### src/rtl/reset_sequencer_if.sv
// Bundle of power-good input, per-channel requests and the sequenced domain resets.
// With SYSTEM__RST_CAUSE_EN the last-reset cause and request counter are added.
interface reset_sequencer_if #(
   parameter int Channels = 3
);
   logic                power;
   logic [Channels-1:0] req;
   logic [Channels-1:0] rst_n_out;
   logic                ready;
   logic                busy;
`ifdef SYSTEM__RST_CAUSE_EN
   logic [1:0]          cause;
   logic [7:0]          req_count;

   modport master (output power, req, input rst_n_out, ready, busy, cause, req_count);
   modport slave  (input power, req, output rst_n_out, ready, busy, cause, req_count);
`else
   modport master (output power, req, input rst_n_out, ready, busy);
   modport slave  (input power, req, output rst_n_out, ready, busy);
`endif
endinterface

### src/rtl/reset_sequencer.sv
// Staged multi-domain reset sequencer: power-on delay, ordered release, per-channel re-reset.
// Optional SYSTEM__RST_CAUSE_EN adds last-cause and request-count reporting.
module reset_sequencer #(
   parameter int Channels   = 3,
   parameter int PorCycles  = 16,
   parameter int StageGap   = 4,
   parameter int HoldCycles = 8
) (
   input  logic             clk,
   input  logic             rst,
   reset_sequencer_if.slave bus
);

   localparam int MaxPg  = (PorCycles > StageGap) ? PorCycles : StageGap;
   localparam int MaxCyc = (MaxPg > HoldCycles) ? MaxPg : HoldCycles;
   localparam int CntW   = $clog2(MaxCyc + 1);
   localparam int IdxW   = (Channels > 1) ? $clog2(Channels) : 1;

   localparam logic [CntW-1:0] CntZero  = CntW'(0);
   localparam logic [CntW-1:0] CntOne   = CntW'(1);
   localparam logic [CntW-1:0] PorLoad  = CntW'(PorCycles - 1);
   localparam logic [CntW-1:0] GapLoad  = CntW'(StageGap - 1);
   localparam logic [CntW-1:0] HoldLoad = CntW'(HoldCycles - 1);
   localparam logic [IdxW-1:0] IdxZero  = IdxW'(0);
   localparam logic [IdxW-1:0] IdxOne   = IdxW'(1);
   localparam logic [IdxW-1:0] LastIdx  = IdxW'(Channels - 1);

   typedef enum logic [2:0] {
      ST_OFF     = 3'd0,
      ST_POR     = 3'd1,
      ST_RELEASE = 3'd2,
      ST_RUN     = 3'd3,
      ST_HOLD    = 3'd4
   } state_e;

   // idx is the next channel to release in RELEASE and the restart channel in HOLD
   typedef struct packed {
      state_e              state;
      logic [CntW-1:0]     cnt;
      logic [IdxW-1:0]     idx;
      logic [Channels-1:0] rst_n;
      logic                ready;
      logic                busy;
   } seq_t;

   localparam seq_t SeqReset = '{
      state: ST_OFF,
      cnt:   CntZero,
      idx:   IdxZero,
      rst_n: {Channels{1'b0}},
      ready: 1'b0,
      busy:  1'b1
   };

   function automatic logic [IdxW-1:0] lowest_set(input logic [Channels-1:0] v);
      logic [IdxW-1:0] idx;
      idx = IdxZero;
      for (int i = Channels - 1; i >= 0; i--) begin
         idx = v[i] ? IdxW'(i) : idx;
      end
      return idx;
   endfunction

   function automatic logic [Channels-1:0] mask_from(input logic [IdxW-1:0] m);
      logic [Channels-1:0] mask;
      for (int i = 0; i < Channels; i++) begin
         mask[i] = (i >= int'(m));
      end
      return mask;
   endfunction

   function automatic logic [IdxW-1:0] min_idx(input logic [IdxW-1:0] a, input logic [IdxW-1:0] b);
      return (a < b) ? a : b;
   endfunction

   function automatic seq_t release_ch(input seq_t cur, input logic [IdxW-1:0] ch);
      seq_t r;
      r           = cur;
      r.rst_n[ch] = 1'b1;
      r.cnt       = GapLoad;
      r.idx       = ch + IdxOne;
      r.state     = (ch == LastIdx) ? ST_RUN : ST_RELEASE;
      r.ready     = (ch == LastIdx);
      r.busy      = (ch != LastIdx);
      return r;
   endfunction

   function automatic seq_t enter_hold(input seq_t cur, input logic [IdxW-1:0] low,
                                       input logic [IdxW-1:0] start);
      seq_t r;
      r       = cur;
      r.rst_n = cur.rst_n & ~mask_from(low);
      r.state = ST_HOLD;
      r.cnt   = HoldLoad;
      r.idx   = start;
      r.ready = 1'b0;
      r.busy  = 1'b1;
      return r;
   endfunction

   logic            sync1_q;
   logic            sync2_q;
   seq_t            cur_q;
   seq_t            nxt_d;
   logic            req_any;
   logic [IdxW-1:0] req_low;

   // two-flop synchroniser for the asynchronous power-good input
   always_ff @(posedge clk) begin
      if (rst) begin
         sync1_q <= 1'b0;
         sync2_q <= 1'b0;
      end else begin
         sync1_q <= bus.power;
         sync2_q <= sync1_q;
      end
   end

   // next-state and registered-output computation; power loss beats any request
   always_comb begin
      req_any     = |bus.req;
      req_low     = lowest_set(bus.req);
      nxt_d       = cur_q;
      nxt_d.ready = 1'b0;
      nxt_d.busy  = 1'b1;
      if (!sync2_q) begin
         nxt_d = SeqReset;
      end else begin
         case (cur_q.state)
            ST_OFF: begin
               nxt_d.state = ST_POR;
               nxt_d.cnt   = PorLoad;
               nxt_d.rst_n = {Channels{1'b0}};
            end
            ST_POR: begin
               if (cur_q.cnt == CntZero) begin
                  nxt_d = release_ch(cur_q, IdxZero);
               end else begin
                  nxt_d.cnt = cur_q.cnt - CntOne;
               end
            end
            ST_RELEASE: begin
               if (req_any) begin
                  nxt_d = enter_hold(cur_q, req_low, min_idx(req_low, cur_q.idx));
               end else if (cur_q.cnt == CntZero) begin
                  nxt_d = release_ch(cur_q, cur_q.idx);
               end else begin
                  nxt_d.cnt = cur_q.cnt - CntOne;
               end
            end
            ST_RUN: begin
               if (req_any) begin
                  nxt_d = enter_hold(cur_q, req_low, req_low);
               end else begin
                  nxt_d.ready = 1'b1;
                  nxt_d.busy  = 1'b0;
               end
            end
            ST_HOLD: begin
               if (req_any) begin
                  nxt_d = enter_hold(cur_q, req_low, min_idx(req_low, cur_q.idx));
               end else if (cur_q.cnt == CntZero) begin
                  nxt_d = release_ch(cur_q, cur_q.idx);
               end else begin
                  nxt_d.cnt = cur_q.cnt - CntOne;
               end
            end
            default: begin
               nxt_d = SeqReset;
            end
         endcase
      end
   end

   // sequencer state and output register
   always_ff @(posedge clk) begin
      if (rst) begin
         cur_q <= SeqReset;
      end else begin
         cur_q <= nxt_d;
      end
   end

   assign bus.rst_n_out = cur_q.rst_n;
   assign bus.ready     = cur_q.ready;
   assign bus.busy      = cur_q.busy;

`ifdef SYSTEM__RST_CAUSE_EN
   logic [1:0] cause_q;
   logic [1:0] cause_d;
   logic [7:0] req_count_q;
   logic [7:0] req_count_d;
   logic       pf_q;
   logic       pf_d;
   logic       active_s;

   // pf remembers whether the last exit from an operating state was a power failure
   always_comb begin
      active_s    = (cur_q.state == ST_RUN) || (cur_q.state == ST_RELEASE) ||
                    (cur_q.state == ST_HOLD);
      cause_d     = cause_q;
      req_count_d = req_count_q;
      if ((cur_q.state != ST_POR) && (nxt_d.state == ST_POR)) begin
         cause_d = pf_q ? 2'd3 : 2'd1;
      end else if (((cur_q.state == ST_RUN) || (cur_q.state == ST_RELEASE)) &&
                   (nxt_d.state == ST_HOLD)) begin
         cause_d     = 2'd2;
         req_count_d = (req_count_q == 8'hFF) ? req_count_q : req_count_q + 8'd1;
      end else begin
         cause_d = cause_q;
      end
      if (active_s && (nxt_d.state != cur_q.state)) begin
         pf_d = (nxt_d.state == ST_OFF);
      end else begin
         pf_d = pf_q;
      end
   end

   // reset-cause reporting registers
   always_ff @(posedge clk) begin
      if (rst) begin
         cause_q     <= 2'd0;
         req_count_q <= 8'd0;
         pf_q        <= 1'b0;
      end else begin
         cause_q     <= cause_d;
         req_count_q <= req_count_d;
         pf_q        <= pf_d;
      end
   end

   assign bus.cause     = cause_q;
   assign bus.req_count = req_count_q;
`endif

endmodule
### src/flat_wrapper.sv
// flat-port wrapper written by rule: the top's interface ports become plain ports
module reset_sequencer_flat 
#(
   parameter int Channels   = 3,
   parameter int PorCycles  = 16,
   parameter int StageGap   = 4,
   parameter int HoldCycles = 8
)
  (clk, rst, bus_power, bus_req, bus_rst_n_out, bus_ready, bus_busy);
  reset_sequencer_if #(.Channels(Channels)) bus_i ();
  input  logic clk;
  input  logic rst;
  input wire logic [$bits(bus_i.power)-1:0] bus_power;
  input wire logic [$bits(bus_i.req)-1:0] bus_req;
  output wire logic [$bits(bus_i.rst_n_out)-1:0] bus_rst_n_out;
  output wire logic [$bits(bus_i.ready)-1:0] bus_ready;
  output wire logic [$bits(bus_i.busy)-1:0] bus_busy;
  assign bus_i.power = bus_power;
  assign bus_i.req = bus_req;
  assign bus_rst_n_out = bus_i.rst_n_out;
  assign bus_ready = bus_i.ready;
  assign bus_busy = bus_i.busy;
  reset_sequencer #(.Channels(Channels), .PorCycles(PorCycles), .StageGap(StageGap), .HoldCycles(HoldCycles)) u_core (.clk(clk), .rst(rst), .bus(bus_i));
endmodule
### config.mk
export PLATFORM = ihp-sg13g2
export DESIGN_NAME = reset_sequencer_flat
export DESIGN_NICKNAME = d
export VERILOG_FILES = /design/src/rtl/reset_sequencer_if.sv /design/src/rtl/reset_sequencer.sv /design/src/flat_wrapper.sv
export SDC_FILE = /design/constraint.sdc
export NUM_CORES = 1
export LEC_CHECK = 0
export BUFFER_PORTS_ARGS = -buffer_cell sg13g2_buf_2
export CORE_MARGIN = 22
export CORE_UTILIZATION = 53
export CTS_BUF_LIST = sg13g2_buf_8 sg13g2_buf_16
export DETAILED_ROUTE_END_ITERATION = 10
export GPL_ROUTABILITY_DRIVEN = 0
export PLACE_DENSITY = 0.73
export SYNTH_ARGS = -nofsm -noshare
export SYNTH_HDL_FRONTEND = slang
export SYNTH_SLANG_ARGS = --single-unit
export TNS_END_PERCENT = 5
### constraint.sdc
create_clock -name clk -period 3.1 [get_ports clk]
set_input_delay 0.62 -clock clk [delete_from_list [all_inputs] [get_ports clk]]
set_output_delay 0.62 -clock clk [all_outputs]
set_load 0.01 [all_outputs]
==> results by group <==
Timing
  – Max Fclk: 630 MHz
  – Total negative slack: 0 ps
  – Slew HR: 0.875
  – Period minus WS final: 1590 ps
  – RSZ-0062 raised after global routing: false
  – Final Hold Fails: 0
  – Max-slew violation total from the final report: 0
  – Setup Viol. Count Final: 0
  – Final period util: 0.512
  – Slew at the pin closest to its max-slew limit: 313 ps
  – Worst clock skew: 3.69 ps
  – PnR worst setup slack: 1510 ps
  – Pins over their fanout limit: 0
  – Hold WS: 260 ps

Critical path
  – Critical-path top delay cell: o21ai_1
  – Worst path cell trace: buf_2 -> nor4_2 -> o21ai_1 -> nor3_1 -> a221oi_1 -> nand2b_1 -> a21oi_1
  – Worst setup path start: bus_req[1]
  – Worst setup path end: u_core.cur_q[6]$_SDFFE_PP0P_
  – Crit path buf inv count: 1
  – Worst-path fanout max: 7
  – CP Class: in2reg
  – Critical path arrival: 1600 ps
  – Startpoint Class: input port
  – Reg-to-Reg Start: u_core.cur_q[13]$_SDFFE_PP0P_
  – Critical path's largest stage delay: 230 ps
  – Worst R2R End: u_core.cur_q[5]$_SDFFE_PP0P_
  – Worst reg-to-reg setup slack: 1590 ps
  – Delay-heaviest family, CP: simple AND/OR/NAND/NOR gates
  – Critical Path Stages: 7
  – Register-to-Register Path Depth: 9
  – Critical Path RT: 3110 ps
  – Worst Setup End Kind: flop

Placement
  – Buffers added on ports: 10
  – DP Worst Slack: 1380 ps
  – Placement Cell Area: 2360 um^2
  – DP HPWL: 3050 um

Synth
  – Sequential share of the synthesized area: 0.377
  – Synth top area share: 0.377
  – Main synth FF type: dfrbpq_1
  – Number of synthesized register bits: 17
  – Top post-synthesis cells by area: dfrbpq_1, nor2_1, o21ai_1
  – Count leader, synth: nor2_1
  – Ys Warns: 1
  – Synthesized instance count: 161
  – Post-synthesis instance area: 2210 um^2
  – Most instantiated cells after synthesis: nor2_1, dfrbpq_1, o21ai_1
  – Syn_area_per_cell: 13.7 um^2
  – Synth cell types: 29
  – Leading area contributor after synthesis: dfrbpq_1

CTS
  – CTS Sinks: 17
  – CTS tree: built
  – Hold_buf cts: 0
  – Max clock buf depth: 2
  – Num CTS Buffers: 5
  – Clock transition at path regs: 30 ps
  – Setup Buffers After CTS: 0
  – Clk Latency, worst-skew pair: 140 ps
  – Resized Gates After CTS: 0
  – CTS Root Cell: buf_8
  – H-tree depth: 2

GRT
  – Total grt overflow: 0
  – Pin count of the biggest net entering global routing: 9
  – GRT busiest layer: Metal2
  – Global-route wire length before repair: 6750 um
  – GR Util Metal4: 0.00362
  – Number of global-route vias before repair: 1167
  – Metal3 Track Usage GR: 0.0698
  – Initial antenna violation count: 0
  – Metal2 Track Usage GR: 0.139
  – GR Util All Layers: 0.0507

Floorplanning
  – Core Region: 3890 um^2
  – Overall die height: 109 um
  – Well Taps: 0
  – DIE WIDTH: 109 um
  – Die footprint: 11800 um^2
  – Initial Util: 0.568
  – Io pins: 11
  – # rows: 16

Route
  – Vias per inst: 6.46
  – DR WL Metal3: 1630 um
  – Routed Antenna Nets: 0
  – Iteration-0 DRC Markers: 179
  – Pre-antenna DRT Iters: 4
  – Routed vias: 1254
  – Detailed-route DRC error count: 0
  – DRT Metal2 WL: 2110 um
  – Final WL: 4020 um
  – Average wire per standard cell: 20.7 um
  – Total length of routed Metal4 wires: 278 um

Layout
  – Share of cells above drive strength 1: 0.103
  – Diode count: 0
  – Post-route cell area: 2490 um^2
  – Layout Nets: 199
  – Area delta synth->final: 12.8%

Min path
  – Worst Hold Class: reg2reg
  – Hold Path Cell Cnt: 1

Run
  – Maxcap violations: 0

Power and ir drop
  – Cell area power density: 207 nW/um^2
  – VDD IR max: 0.00193 V
  – Total power: 515 uW
  – Leakage: 0.0950 uW

Run status
  – Status: finished, final reports clean
[cell families (layout without fill, tap and decap cells)]
family / Yosys count / in the layout / synth area share
and+or+nand+nor: 86 / 86 / 0.356
AOI/OAI and AO/OA: 42 / 42 / 0.195
DFF: 17 / 17 / 0.377
buffers and inverters: 15 / 32 / 0.0690
other: 1 / 17 / 0.00329
[layout make-up]
cell class | count | area, um^2
clock buffers | 5 | 118
clock inverters | 3 | 16.3
fillers | 221 | 1400
inverters | 4 | 21.8
multi-input cells | 128 | 1220
flip-flops and latches | 17 | 833
tie cells | 17 | 123
repair buffers | 20 | 163
[state kept, by name, summed over array words and instances (netlist names)]
register	flops
u_core.bus.rst_n_out	3
u_core.cur_q	10
u_core.sync1_q	1
u_core.bus.busy	1
u_core.sync2_q	1
u_core.bus.ready	1
[how the worst min path moves through the flow]
stage,start,endpoint,slack [ps]
after global routing,u_core.sync1_q$_SDFF_PP0_,u_core.sync2_q$_SDFF_PP0_,280
final,u_core.sync1_q$_SDFF_PP0_,u_core.sync2_q$_SDFF_PP0_,260
after CTS,u_core.sync1_q$_SDFF_PP0_,u_core.sync2_q$_SDFF_PP0_,260
after floorplan,u_core.sync1_q$_SDFF_PP0_,u_core.sync2_q$_SDFF_PP0_,240
after global placement,u_core.sync1_q$_SDFF_PP0_,u_core.sync2_q$_SDFF_PP0_,250
after detailed placement,u_core.sync1_q$_SDFF_PP0_,u_core.sync2_q$_SDFF_PP0_,260
[power by group]
group / internal [uW] / switching (uW)
logic: 10.0 / 17.8
clock network: 122 / 65.9
registers: 298 / 1.52
[stage by stage]
stage,util,cells
after floorplan,-,177
after global placement,0.606,186
after detailed placement,0.606,186
after CTS,0.640,194
after global routing,0.640,194
final,0.640,194
[metal layers]
metal   part of all wire  up-vias
Metal3              0.41       57
Metal1                 -      624
Metal2              0.53      573
Metal4             0.069        0
Metal5                 0        -
[layout by cell type (no fill, tap or decap), types with 2 or more instances in the layout]
master    synthesis  layout
a21o_1            4       4
a21oi_1          14      14
a221oi_1          4       4
a22oi_1           4       4
and2_1            2       2
and3_1            3       3
buf_1             5      10
buf_2             2      10
buf_8             2       5
dfrbpq_1         17      17
inv_1             4       7
nand2_1          13      13
nand2b_1          7       7
nand3_1           8       8
nor2_1           20      20
nor2b_1          13      13
nor3_1            7       7
nor3_2            2       2
nor4_1            4       4
o21ai_1          15      15
or3_1             2       2
tiehi             1      17
[worst register-to-register path: stages (launching register included)]
cell,delay (ps)
dfrbpq_1,190
buf_1,140
buf_1,160
inv_1,140
buf_1,170
a21oi_1,60
a221oi_1,200
a22oi_1,140
nand2b_1,110
a21oi_1,70
Power figures use the tool's default switching activity.
